$ cat config.mk
export PLATFORM = asap7
export DESIGN_NAME = uart_rx_flat
export DESIGN_NICKNAME = d
export VERILOG_FILES = /design/src/rtl/uart_pkg.sv /design/src/rtl/uart_rx_if.sv /design/src/rtl/uart_sync2.sv /design/src/rtl/uart_rx.sv /design/src/flat_wrapper.sv
export SDC_FILE = /design/constraint.sdc
export NUM_CORES = 1
export LEC_CHECK = 0
export BUFFER_PORTS_ARGS = -buffer_cell BUFx2_ASAP7_75t_R
export CORE_ASPECT_RATIO = 1.4
export CORE_MARGIN = 1
export CORE_UTILIZATION = 55
export CORNER = TC
export CTS_BUF_LIST = BUFx4_ASAP7_75t_R
export CTS_CLUSTER_DIAMETER = 20
export DETAILED_ROUTE_END_ITERATION = 12
export PLACE_DENSITY_LB_ADDON = 0.25
export SLEW_MARGIN = 20
export SYNTH_ARGS = -nofsm -noshare
export SYNTH_HDL_FRONTEND = slang
export SYNTH_SLANG_ARGS = --single-unit
$ cat constraint.sdc
# times in ps, capacitances in fF
create_clock -name clk -period 330 [get_ports clk]
set_input_delay 49.5 -clock clk [delete_from_list [all_inputs] [get_ports clk]]
set_output_delay 49.5 -clock clk [all_outputs]
set_load 1 [all_outputs]
$ cat src/rtl/uart_pkg.sv
// Shared UART definitions: line-rate defaults, bit-timing derivations and receiver states.
// The transmitter uses the same helpers so both sides agree on BIT_TIME.
package uart_pkg;

    localparam int unsigned DEF_CLK_FREQ  = 125_000_000;
    localparam int unsigned DEF_BAUD_RATE = 115_200;

    function automatic int unsigned bit_time(int unsigned clk_freq, int unsigned baud_rate);
        return clk_freq / baud_rate;
    endfunction

    function automatic int unsigned half_bit(int unsigned clk_freq, int unsigned baud_rate);
        return bit_time(clk_freq, baud_rate) / 2;
    endfunction

    localparam int unsigned DEF_BIT_TIME = bit_time(DEF_CLK_FREQ, DEF_BAUD_RATE);
    localparam int unsigned DEF_HALF_BIT = half_bit(DEF_CLK_FREQ, DEF_BAUD_RATE);

    typedef enum logic [2:0] {
        IDLE      = 3'd0,
        START     = 3'd1,
        DATA      = 3'd2,
        STOP      = 3'd3,
        WAIT_HIGH = 3'd4
    } uart_rx_state_e;

endpackage

$ cat src/rtl/uart_rx_if.sv
// Receiver-side UART signal bundle: serial line in, received byte and status strobes out.
interface uart_rx_if;

    logic       rx;
    logic [7:0] rx_data;
    logic       rx_valid;
    logic       frame_err;
    logic       busy;

    modport master (
        output rx,
        input  rx_data,
        input  rx_valid,
        input  frame_err,
        input  busy
    );

    modport slave (
        input  rx,
        output rx_data,
        output rx_valid,
        output frame_err,
        output busy
    );

endinterface

$ cat src/rtl/uart_sync2.sv
// Two-flop synchroniser for an asynchronous input; resets to 1 so an idle-high line
// does not look like an edge when reset releases.
module uart_sync2 (
    input  logic clk,
    input  logic rst,
    input  logic d_i,
    output logic q_o
);

    logic [1:0] sync_q;

    always_ff @(posedge clk) begin
        if (rst) begin
            sync_q <= 2'b11;
        end else begin
            sync_q <= {sync_q[0], d_i};
        end
    end

    assign q_o = sync_q[1];

endmodule

$ cat src/rtl/uart_rx.sv
// 8N1 UART receiver: start-edge detect, mid-bit sampling, byte strobe and framing-error strobe.
module uart_rx
    import uart_pkg::*;
#(
    parameter int unsigned CLK_FREQ  = DEF_CLK_FREQ,
    parameter int unsigned BAUD_RATE = DEF_BAUD_RATE
) (
    input logic       clk,
    input logic       rst,
    uart_rx_if.slave  bus
);

    localparam logic [15:0] BitLast  = 16'(bit_time(CLK_FREQ, BAUD_RATE) - 1);
    localparam logic [15:0] HalfLast = 16'(half_bit(CLK_FREQ, BAUD_RATE) - 1);

    logic           rx_s;
    uart_rx_state_e state_q, state_d;
    logic [15:0]    clk_count_q, clk_count_d;
    logic [2:0]     bit_index_q, bit_index_d;
    logic [7:0]     shift_q, shift_d;
    logic [7:0]     rx_data_q, rx_data_d;
    logic           rx_valid_q, rx_valid_d;
    logic           frame_err_q, frame_err_d;

    uart_sync2 u_sync (
        .clk (clk),
        .rst (rst),
        .d_i (bus.rx),
        .q_o (rx_s)
    );

    always_ff @(posedge clk) begin
        if (rst) begin
            state_q     <= IDLE;
            clk_count_q <= '0;
            bit_index_q <= '0;
            shift_q     <= '0;
            rx_data_q   <= '0;
            rx_valid_q  <= 1'b0;
            frame_err_q <= 1'b0;
        end else begin
            state_q     <= state_d;
            clk_count_q <= clk_count_d;
            bit_index_q <= bit_index_d;
            shift_q     <= shift_d;
            rx_data_q   <= rx_data_d;
            rx_valid_q  <= rx_valid_d;
            frame_err_q <= frame_err_d;
        end
    end

    always_comb begin
        state_d     = state_q;
        clk_count_d = clk_count_q + 16'd1;
        bit_index_d = bit_index_q;
        shift_d     = shift_q;
        rx_data_d   = rx_data_q;
        rx_valid_d  = 1'b0;
        frame_err_d = 1'b0;

        unique case (state_q)
            IDLE: begin
                clk_count_d = '0;
                if (!rx_s) state_d = START;
            end
            START: begin
                if (clk_count_q == HalfLast) begin
                    clk_count_d = '0;
                    bit_index_d = '0;
                    // A line that is high again at mid-start-bit was only a glitch.
                    state_d     = rx_s ? IDLE : DATA;
                end
            end
            DATA: begin
                if (clk_count_q == BitLast) begin
                    clk_count_d          = '0;
                    shift_d[bit_index_q] = rx_s;
                    if (bit_index_q == 3'd7) begin
                        state_d = STOP;
                    end else begin
                        bit_index_d = bit_index_q + 3'd1;
                    end
                end
            end
            STOP: begin
                if (clk_count_q == BitLast) begin
                    clk_count_d = '0;
                    if (rx_s) begin
                        rx_data_d  = shift_q;
                        rx_valid_d = 1'b1;
                        state_d    = IDLE;
                    end else begin
                        frame_err_d = 1'b1;
                        state_d     = WAIT_HIGH;
                    end
                end
            end
            WAIT_HIGH: begin
                clk_count_d = '0;
                if (rx_s) state_d = IDLE;
            end
            default: begin
                clk_count_d = '0;
                state_d     = IDLE;
            end
        endcase
    end

    assign bus.rx_data   = rx_data_q;
    assign bus.rx_valid  = rx_valid_q;
    assign bus.frame_err = frame_err_q;
    assign bus.busy      = (state_q != IDLE);

endmodule
$ cat src/flat_wrapper.sv
// flat-port wrapper written by rule: the top's interface ports become plain ports
module uart_rx_flat import uart_pkg::*;
#(
    parameter int unsigned CLK_FREQ  = DEF_CLK_FREQ,
    parameter int unsigned BAUD_RATE = DEF_BAUD_RATE
)
  (clk, rst, bus_rx, bus_rx_data, bus_rx_valid, bus_frame_err, bus_busy);
  uart_rx_if bus_i ();
  input logic clk;
  input logic rst;
  input wire logic [$bits(bus_i.rx)-1:0] bus_rx;
  output wire logic [$bits(bus_i.rx_data)-1:0] bus_rx_data;
  output wire logic [$bits(bus_i.rx_valid)-1:0] bus_rx_valid;
  output wire logic [$bits(bus_i.frame_err)-1:0] bus_frame_err;
  output wire logic [$bits(bus_i.busy)-1:0] bus_busy;
  assign bus_i.rx = bus_rx;
  assign bus_rx_data = bus_i.rx_data;
  assign bus_rx_valid = bus_i.rx_valid;
  assign bus_frame_err = bus_i.frame_err;
  assign bus_busy = bus_i.busy;
  uart_rx #(.CLK_FREQ(CLK_FREQ), .BAUD_RATE(BAUD_RATE)) u_core (.clk(clk), .rst(rst), .bus(bus_i));
endmodule
After elaboration in Yosys (flattened, before gate mapping)
Cells that the tools add are included.
Word-level totals
  register bits after elaboration: 42
  input port bits: 3
  output and inout port bits: 11
Operators by class
  add/subtract/negate cells: 2
  order comparisons: 2
  eq/ne operators: 14
  multiplexer cells: 21
  bitwise logic cells: 2
  reductions and logical operators: 10
Operators by type and width (number)
  2-to-1 mux 16 bit: 2
  one-hot mux 16 bit (2 select lines): 1
  2-to-1 mux 3 bit: 10
  adder 16 x 1 -> 16 bit (second input constant): 1
  equality test 16 x 10 -> 1 bit (second input constant): 1
  equality test 16 x 11 -> 1 bit (second input constant): 1
  one-hot mux 3 bit (5 select lines): 1
  bitwise mux 8 bit: 1
  != test 2 x 1 -> 1 bit (second input constant): 4
  equality test 3 x 2 -> 1 bit (second input constant): 2
  equality test 3 bit (second input constant): 2
  != test 2 bit (second input constant): 3
  one-hot mux 3 bit (2 select lines): 1
  AND reduction 6 bit: 1
  < comparator 3 x 4 -> 1 bit (second input constant): 1
  AND reduction 4 bit: 1
  adder 3 x 1 -> 3 bit (second input constant): 1
  demux 1 bit (select 3 bit): 1
  equality test 3 x 1 -> 1 bit (second input constant): 1
  greater-or-equal comparator 3 x 1 -> 1 bit (second input constant): 1
  zero test 3 bit: 1
  2-to-1 mux 1 bit: 3
  AND reduction 3 bit: 1
  nonzero test 3 bit: 1
  other kinds (7): 8

Depth between registers and ports, before layout
Gate-level depths: netlist of the first run.
  depth in word-level cells: 5
  mapped depth: 8
  gate-level depth less buffers: 5

By module
From an unflattened synthesis of the first run, not the netlist that was laid out.
Second synthesis, totals
  cells, all modules: 231
  area total of the unflattened synthesis: 29.889 sq um
By module, submodules not included
  uart_rx: instances 1, cells an instance 225, area each 28.883 sq um, seq. area each 11.664 sq um
  uart_sync2: instances 1, cells an instance 6, area each 1.006 sq um, seq. area each 0.583 sq um

Least setup slack after synthesis of the first run
Ideal clock, no wire load.
  path kind: reg-to-reg
  start point: register u_core.clk_count_q[0]
  end point: register u_core.clk_count_q[15]
  setup time: 17.3 ps
  data arrival time: 297.7 ps
  slack: 15.0 ps
  cell stages (with the launch flop): 7
  buffers on the path: 1
  period minus slack after synthesis: 315.0 ps
  cells stage by stage: DFFHQNx1 -> OR5x1 -> BUFx3 -> OR5x1 -> OR4x2 -> XOR2x2 -> AND2x2
Between the ends
  longest elaborated chain between the ends: 3
Ends and longest elaborated chain
  from (decl): line uart_rx.sv:18  | logic [15:0] clk_count_q, clk_count_d;
  from (signal assigned): line uart_rx.sv:43  | clk_count_q <= clk_count_d;
  adder 16 x 1 -> 16 bit, or another cell as far along: line uart_rx.sv:54  | clk_count_d = clk_count_q + 16'd1;
  2-to-1 mux 16 bit (on tied branches): line uart_rx.sv:67, uart_rx.sv:75, uart_rx.sv:86
  one-hot mux 16 bit (2 select lines) (*): line uart_rx.sv:61  | unique case (state_q)
Every way passes the cells marked *; elsewhere a longest branch is shown, timed or not.
A chain may end at the register's enable or synchronous reset.

Final worst setup path of the first run
  start point: register u_core.clk_count_q[13]
  end point: register u_core.clk_count_q[1]
Between the ends
  longest elaborated chain between the ends: 3
Ends and longest elaborated chain (line)
  equality test 16 x 10 -> 1 bit or equality test 16 x 11 -> 1 bit (tied branches): uart_rx.sv:67, uart_rx.sv:75, uart_rx.sv:86
  2-to-1 mux 16 bit (on tied branches): uart_rx.sv:67, uart_rx.sv:75, uart_rx.sv:86
  one-hot mux 16 bit (2 select lines) (*): uart_rx.sv:61
Marked as above.

==> impl_metrics.json, run 1 <==
{
  "status": "complete, no violations",
  "drc": 0,
  "cp.required_ps": 386,
  "min_period_ps": 305,
  "nets": 251,
  "fin_ws_ps": 24.7,
  "worst_slew_pin_slew_ps": 82.0,
  "slew_headroom_pct": 74.4,
  "ant_nets": 0,
  "ys_top_cells_by_area": "DFFHQNx1, NAND2x1, OA211x2",
  "fillCellCount": 301,
  "cts_hold_buffers": 0,
  "tns_ps": 0,
  "drt-vias-per-instance": 6.22,
  "synth-warning-count": 1,
  "min_period_over_period_pct": 92.5,
  "reg2reg_depth": 5,
  "startpoint_type": "register",
  "path_max_fanout": 16,
  "firstDrtPassIters": 2,
  "cts-root-buf": "BUFx4",
  "synth_nets": 236,
  "setup_violations": 0,
  "post_drt_wl_per_cell_um": 1.47,
  "rr_startpoint": "u_core.clk_count_q[13]",
  "grt_pass1_wl_um": 791,
  "cts.sinks": 42,
  "powerDensity_nw_per_um2": 10100,
  "synth.top_cell.area_share_pct": 40.3,
  "start_util_pct": 56.7,
  "boundaryPins": 14,
  "hold_viol_final": 0,
  "r2r_end": "u_core.clk_count_q[1]",
  "slowest_delay_ps": 67,
  "clkSlewWorstSetupHoldPaths_ps": 28,
  "tritoncts": "built",
  "die_w_um": 8.28,
  "design.die.area_um2": 89.4,
  "cp-end-kind": "register",
  "r2r_slack_ps": 25,
  "die_h_um": 10.8,
  "dp_slack_ps": 28.3,
  "fmax_ghz": 3.28,
  "postSynthCellCount": 233,
  "totalWireLength_um": 460,
  "cts.path.max_buffers": 2,
  "synth_top_area_cell": "DFFHQNx1",
  "crit_arrival_ps": 361,
  "p_leak_uw": 0.0309,
  "clock_skew_ps": 3.99,
  "drt_iter0_drc": 54,
  "area_delta_synth_final_pct": 9.88,
  "htree_num_levels": 2,
  "grt_pass1_vias": 1872,
  "holdPathEnd": "u_core.u_sync.sync_q[0]",
  "crit_type": "reg -> reg",
  "ir_worst_vdd_uv": 2150,
  "hp-class": "in -> reg",
  "gr-total-overflow": 0,
  "maxCapViolations": 0,
  "slew_viol_final": 0,
  "port-buffer-count": 13,
  "ys_ff_latch": 42,
  "critPathSlowestCell": "DFFHQNx1",
  "hpwl_um": 344,
  "yosysUniqueCellTypes": 33,
  "hold_depth": 2,
  "min-delay-start": "bus_rx",
  "grt_usage_pct": 6.86,
  "use_m3_pct": 16.3,
  "clk_latency_ps": 58,
  "syn_avg_cell_area_um2": 0.130,
  "cts_setup_buffers": 0,
  "diodes": 0,
  "gp_congestion": 0.522,
  "drive_gt1_share_pct": 30.5,
  "num_rows": 32,
  "cts_buffers": 5,
  "grtUsagem4_pct": 2.11,
  "coreArea_um2": 53.7,
  "yosysSeqAreaShare_pct": 40.3,
  "grt_busiest_layer": "M3",
  "rsz0062_at_grt": "no",
  "grt_max_degree": 17,
  "path_cells": "AND4x1 > AND5x2 > AOI21x1 > OA211x2 > AND2x2",
  "syn_area_um2": 30.4,
  "cts_resized": 0,
  "m2_usage_pct": 12.6,
  "vias": 1947
}
metrics by stage:
step	instances	instance area, um2	utilization [%]	power (uW)	hold slack, ps
after floorplan	233	30.4	-	248	45.2
after global placement	305	32.6	60.7	254	46.2
after detailed placement	305	32.6	60.7	254	46.6
after CTS	313	33.4	62.3	338	10.1
after global routing	313	33.4	62.3	347	7.65
final	313	33.4	62.3	337	10.8
report_power, final:
group	switching, uW	internal, uW
combinational	46.8	36.6
sequential	6.20	158
clock	56.3	33.2
total	109	228
routing by layer:
layer	vias to the layer above	wire length (um)
M1	834	-
M2	1044	162
M3	57	265
M4	12	22
M5	0	9
M6	0	0
M7	-	0
kinds of logic (layout without fill, tap and decap cells):
family | after synthesis | in the layout | synth area share (%)
and+or+nand+nor | 100 | 100 | 32.1
AOI/OAI and AO/OA | 41 | 41 | 15.7
xor gates and xnor gates | 5 | 5 | 2.64
DFF | 42 | 42 | 40.3
buffers and inverters | 45 | 61 | 9.26
cells in the mapped netlist:
library cell	number
AND2x2	9
AND3x1	19
AND4x1	6
AND4x2	2
AND5x1	6
AND5x2	2
AO21x1	7
AO22x1	1
AO32x1	1
AOI211x1	2
AOI21x1	6
BUFx2	7
BUFx3	3
BUFx4f	1
BUFx6f	3
BUFx8	1
DFFHQNx1	42
INVx1	30
NAND2x1	26
NAND3x1	1
NOR2x1	5
OA211x2	16
OA21x2	2
OA31x2	1
OAI21x1	5
OR2x2	6
OR2x4	1
OR3x1	9
OR4x1	4
OR4x2	1
OR5x1	3
XNOR2x2	2
XOR2x2	3
how the worst max path moves through the flow:
| stage | start | endpoint |
|---|---|---|
| final | u_core.clk_count_q[13] | u_core.clk_count_q[1] |
| after global routing | u_core.clk_count_q[8] | u_core.clk_count_q[15] |
| after CTS | u_core.clk_count_q[13] | u_core.clk_count_q[10] |
| after detailed placement | u_core.clk_count_q[13] | u_core.bus.rx_data[6] |
| after global placement | u_core.clk_count_q[6] | u_core.bus.rx_data[5] |
| after floorplan | u_core.clk_count_q[0] | u_core.clk_count_q[15] |
sequential cells by signal, summed over array words and instances (netlist names):
register / count
u_core.bit_index_q: 3
u_core.bus.frame_err: 1
u_core.bus.rx_data: 8
u_core.bus.rx_valid: 1
u_core.clk_count_q: 16
u_core.shift_q: 8
u_core.state_q: 3
u_core.u_sync.sync_q: 2
cells in the final DEF, fill, tap and decap left out, types with 3 or more instances in the layout:
cell type,n
AO21x1,7
OR5x1,3
OAI21x1,5
INVx1,30
BUFx4,5
AOI21x1,6
NOR2x1,5
AND4x1,6
NAND2x1,26
AND3x1,19
OR4x1,4
AND2x2,9
XOR2x2,3
BUFx3,10
OR2x2,6
BUFx2,13
OA211x2,16
DFFHQNx1,42
OR3x1,9
AND5x1,6
cell type report:
class                   count  area, um2  share of cell area [%]
clock buffers               5      0.510                    1.53
clock inverters             3      0.306                   0.917
inverters                  30       1.31                    3.93
multi-input cells         146       15.3                    45.9
flip-flops and latches     42       12.2                    36.7
well taps                  64       1.87                    5.59
repair buffers             23       1.82                    5.46
critical path: cells and delay by family, from the launching register on:
kind | cells | cell delay [ps]
compound gates | 2 | 96
flops | 1 | 67
simple gates | 3 | 135
(Power assumes the default switching activity.)
==> run 2, diff against run 1 <==
--- a/config.mk
+++ b/config.mk
@@ -8,7 +8,7 @@
 export BUFFER_PORTS_ARGS = -buffer_cell BUFx2_ASAP7_75t_R
 export CORE_ASPECT_RATIO = 1.4
 export CORE_MARGIN = 1
-export CORE_UTILIZATION = 55
+export CORE_UTILIZATION = 40
 export CORNER = TC
 export CTS_BUF_LIST = BUFx4_ASAP7_75t_R
 export CTS_CLUSTER_DIAMETER = 20
==> run 2 against run 1 <==
- clock power is 8.9% lower
- critical path depth stayed put
- power is 2.2% lower
- utilization is 16 points lower
- fmax is 1.4% higher
- critical endpoint unchanged
- sequential share of layout area is 0.30 points lower
==> impl_metrics.json, run 2 (synthesized netlist as in run 1, its figures left out) <==
{
  "tritoncts": "built",
  "cp-end-kind": "register",
  "startpoint_type": "register",
  "clock_skew_ps": 3.47,
  "num_rows": 37,
  "critPathSlowestCell": "DFFHQNx1",
  "cts_hold_buffers": 0,
  "min_period_ps": 301,
  "rsz0062_at_grt": "no",
  "clkSlewWorstSetupHoldPaths_ps": 25,
  "cts.path.max_buffers": 2,
  "coreArea_um2": 72.8,
  "final_cell_mix": "DFFHQNx1, INVx1, NAND2x1, AND3x1, OA211x2",
  "slowest_delay_ps": 65,
  "largest_register_ffs": 16,
  "cp_top_family": "simple AND/OR/NAND/NOR gates",
  "boundaryPins": 14,
  "port-buffer-count": 13,
  "cts.sinks": 42,
  "area_delta_synth_final_pct": 10.8,
  "p_leak_uw": 0.0309,
  "diodes": 0,
  "status": "complete, no violations",
  "cts_resized": 0,
  "hold_depth": 2,
  "hold_viol_final": 0,
  "tns_ps": 0,
  "final_common_cell": "DFFHQNx1",
  "slew_headroom_pct": 75.7,
  "critPathBufInv": 0,
  "nets": 252,
  "firstDrtPassIters": 2,
  "fin_ws_ps": 28.9,
  "die_w_um": 9.37,
  "cts_buffers": 5,
  "hpwl_um": 354,
  "grt_pass1_vias": 1888,
  "ant_nets": 0,
  "gp_congestion": 0.506,
  "htree_num_levels": 2,
  "vias": 1971,
  "grt_max_degree": 23,
  "crit_arrival_ps": 355,
  "postLayoutCoreUtil_pct": 46.2,
  "setup_violations": 0,
  "drt_iter0_drc": 34,
  "cts-root-buf": "BUFx4",
  "hp-class": "in -> reg",
  "worst_slew_pin_slew_ps": 77.7,
  "drc": 0,
  "clk_latency_ps": 57,
  "reg2reg_depth": 5,
  "dp_cells": 316,
  "cp.required_ps": 384,
  "powerDensity_nw_per_um2": 9790,
  "fmax_ghz": 3.32,
  "drt-vias-per-instance": 6.08,
  "post_drt_wl_per_cell_um": 1.46,
  "maxCapViolations": 0,
  "totalWireLength_um": 474,
  "slew_viol_final": 0,
  "design.die.area_um2": 115,
  "regMostFlops": "u_core.clk_count_q",
  "min_period_over_period_pct": 91.2,
  "path_max_fanout": 16,
  "die_h_um": 12.3,
  "ir_worst_vdd_uv": 2220,
  "crit_type": "reg -> reg",
  "dp_slack_ps": 24.3,
  "stdcell_count": 324,
  "grt_usage_pct": 5.37,
  "cts_setup_buffers": 0,
  "path_cells": "AND4x1 > AND5x2 > AOI21x1 > OA211x2 > AND2x2",
  "start_util_pct": 41.7,
  "path_depth": 5,
  "grt_pass1_wl_um": 809,
  "drive_gt1_share_pct": 30.8,
  "gr-total-overflow": 0
}
## run 2: changes by cell type in the layout (fill, tap and decap cells not counted)
cell / delta
INVx5: -1
BUFx3: +1
INVx2: +2
INVx6: -1
## run 2: final timing paths
path                      startpoint                      end  slack [ps]
min reg2reg  u_core.u_sync.sync_q[0]  u_core.u_sync.sync_q[1]          43
max            u_core.clk_count_q[8]    u_core.clk_count_q[1]          29
min                              rst        u_core.shift_q[0]          11
max reg2reg    u_core.clk_count_q[8]    u_core.clk_count_q[1]          29
## run 2: final cells by class
| type | count | area (um2) |
|---|---|---|
| clock inverter | 3 | 0.204 |
| sequential | 42 | 12.2 |
| inverter | 30 | 1.31 |
| multi-input combinational | 146 | 15.3 |
| tap | 74 | 2.16 |
| clock buffer | 5 | 0.510 |
| timing repair buffer | 24 | 1.91 |
| fill | 385 | 39.1 |
## run 2: metal layers
metal	wire (um)	track usage, %
M3	257	12.4
M5	14	2.13
M4	25	1.63
M2	176	9.79
M6	0	0
M7	0	0
## run 2: stage by stage
stage	cell area (um2)	hold slack (ps)	power (uW)
after floorplan	30.4	45.2	248
after global placement	33.0	45.8	255
after detailed placement	33.0	46.9	255
after CTS	33.7	10.1	332
after global routing	33.7	10.6	339
final	33.7	11.1	330
## run 2: power breakdown
part / switching (uW) / internal [uW] / total [uW]
combinational: 47.8 / 36.7 / 84.4
clock: 50.9 / 30.5 / 81.5
sequential: 5.82 / 158 / 164
==> run 3, diff against run 2 <==
--- a/config.mk
+++ b/config.mk
@@ -7,12 +7,12 @@
 export LEC_CHECK = 0
 export BUFFER_PORTS_ARGS = -buffer_cell BUFx2_ASAP7_75t_R
 export CORE_ASPECT_RATIO = 1.4
-export CORE_MARGIN = 1
 export CORE_UTILIZATION = 40
 export CORNER = TC
 export CTS_BUF_LIST = BUFx4_ASAP7_75t_R
 export CTS_CLUSTER_DIAMETER = 20
 export DETAILED_ROUTE_END_ITERATION = 12
+export MAX_ROUTING_LAYER = M5
 export PLACE_DENSITY_LB_ADDON = 0.25
 export SLEW_MARGIN = 20
 export SYNTH_ARGS = -nofsm -noshare
==> run 3 against run 2 <==
- clock skew fell by 0.41 ps
- register-to-register slack barely moved
- critical endpoint unchanged
- first-iteration DRC count fell by 2.9%
- clock power rose by 6.4%
==> impl_metrics.json, run 3 (synthesized netlist as in run 1, its figures left out) <==
{
  "rr_startpoint": "u_core.clk_count_q[8]",
  "drc": 0,
  "rsz0062_at_grt": "no",
  "final_cell_mix": "DFFHQNx1, INVx1, NAND2x1, AND3x1, OA211x2",
  "grt_usage_pct": 7.16,
  "gr-total-overflow": 0,
  "powerDensity_nw_per_um2": 9920,
  "drt-vias-per-instance": 5.96,
  "p_total_uw": 335,
  "fmax_ghz": 3.33,
  "clk_latency_ps": 56,
  "r2r_end": "u_core.clk_count_q[1]",
  "slowest_delay_ps": 66,
  "htree_num_levels": 2,
  "m2_usage_pct": 10.3,
  "post_drt_wl_per_cell_um": 1.46,
  "hpwl_um": 355,
  "critPathSlowestCell": "DFFHQNx1",
  "final_common_cell": "DFFHQNx1",
  "design_area_um2": 33.8,
  "reg2reg_depth": 5,
  "port-buffer-count": 13,
  "use_m3_pct": 12.5,
  "grt_busiest_layer": "M3",
  "cp_top_family": "simple AND/OR/NAND/NOR gates",
  "cp-end-kind": "register",
  "min_period_over_period_pct": 91.0,
  "clock_skew_ps": 3.06,
  "path_cells": "AND4x1 > AND5x2 > AOI21x1 > OA211x2 > AND2x2",
  "cts_setup_buffers": 0,
  "diodes": 0,
  "p_leak_uw": 0.0310,
  "slew_viol_final": 0,
  "drt_iter0_drc": 33,
  "cts.path.max_buffers": 2,
  "start_util_pct": 41.7,
  "critPathBufInv": 0,
  "setup_violations": 0,
  "coreArea_um2": 72.8,
  "dp_cells": 316,
  "drive_gt1_share_pct": 30.8,
  "dr_wl_m3_um": 267,
  "boundaryPins": 14,
  "grtUsagem4_pct": 1.77,
  "path_depth": 5,
  "r2r_slack_ps": 30,
  "ant_nets": 0,
  "min_period_ps": 300,
  "grt_pass1_vias": 1923,
  "cts-root-buf": "BUFx4",
  "placedInstanceArea_um2": 33.0,
  "cts_buffers": 5,
  "area_delta_synth_final_pct": 11.0,
  "largest_register_ffs": 16,
  "startpoint_type": "register",
  "firstDrtPassIters": 3,
  "hp-class": "in -> reg",
  "wirelength_m2_um": 174,
  "crit_type": "reg -> reg",
  "nets": 252,
  "regArea_um2": 12.2,
  "whs_ps": 13.1,
  "totalWireLength_um": 474,
  "status": "complete, no violations",
  "path_max_fanout": 16,
  "die_w_um": 9.37,
  "hold_depth": 2,
  "multi_input_area_um2": 15.3,
  "regMostFlops": "u_core.clk_count_q",
  "fillCellCount": 384,
  "cp-startpoint": "u_core.clk_count_q[8]",
  "cts_hold_buffers": 0,
  "crit_arrival_ps": 353,
  "wl_m4_um": 21,
  "design.die.area_um2": 115,
  "gp_congestion": 0.526,
  "cts.sinks": 42,
  "clkSlewWorstSetupHoldPaths_ps": 24,
  "crit_end": "u_core.clk_count_q[1]",
  "vias": 1930,
  "maxCapViolations": 0,
  "num_rows": 37,
  "hold_viol_final": 0,
  "die_h_um": 12.3,
  "tritoncts": "built",
  "cp.required_ps": 383,
  "worst_slew_pin_slew_ps": 79.7,
  "stdcell_count": 324,
  "grt_max_degree": 23,
  "slew_headroom_pct": 75.1,
  "grt_pass1_wl_um": 827,
  "tns_ps": 0,
  "cts_resized": 0,
  "ir_worst_vdd_uv": 2880
}
[run 3: cell type report]
| cell class | count | share of cell area [%] |
|---|---|---|
| clock buffer | 7 | 2.12 |
| clock inverter | 1 | 0.216 |
| inverter | 30 | 3.89 |
| multi-input combinational | 146 | 45.4 |
| sequential | 42 | 36.3 |
| tap | 74 | 6.39 |
| timing repair buffer | 24 | 5.66 |
[run 3: per-stage QoR]
| step | util, % | setup WS [ps] |
|---|---|---|
| after floorplan | - | 15.0 |
| after global placement | 45.3 | 24.7 |
| after detailed placement | 45.3 | 25.3 |
| after CTS | 46.3 | 28.5 |
| after global routing | 46.3 | 18.9 |
| final | 46.3 | 29.6 |
[run 3: worst min path at each step]
stage / startpoint / end / slack [ps]
floorplan: rst / u_core.shift_q[0] / 45
global placement: u_core.u_sync.sync_q[0] / u_core.u_sync.sync_q[1] / 46
detailed placement: u_core.u_sync.sync_q[0] / u_core.u_sync.sync_q[1] / 47
CTS: rst / u_core.shift_q[0] / 11
global route: bus_rx / u_core.u_sync.sync_q[0] / 12
finish: rst / u_core.shift_q[0] / 13
[run 3: report_power, final]
group	leakage, uW	switching (uW)	total (uW)	internal, uW
Clock	0.000912	47.3	86.7	39.4
Sequential	0.00920	5.65	164	158
Combinational	0.0209	47.7	84.3	36.7
[run 3: layer usage]
layer,up-vias,part of all wire [%]
M7,-,0
M6,0,0
M5,0,2.1
M4,12,4.4
M3,47,56
M2,1035,37
M1,836,-
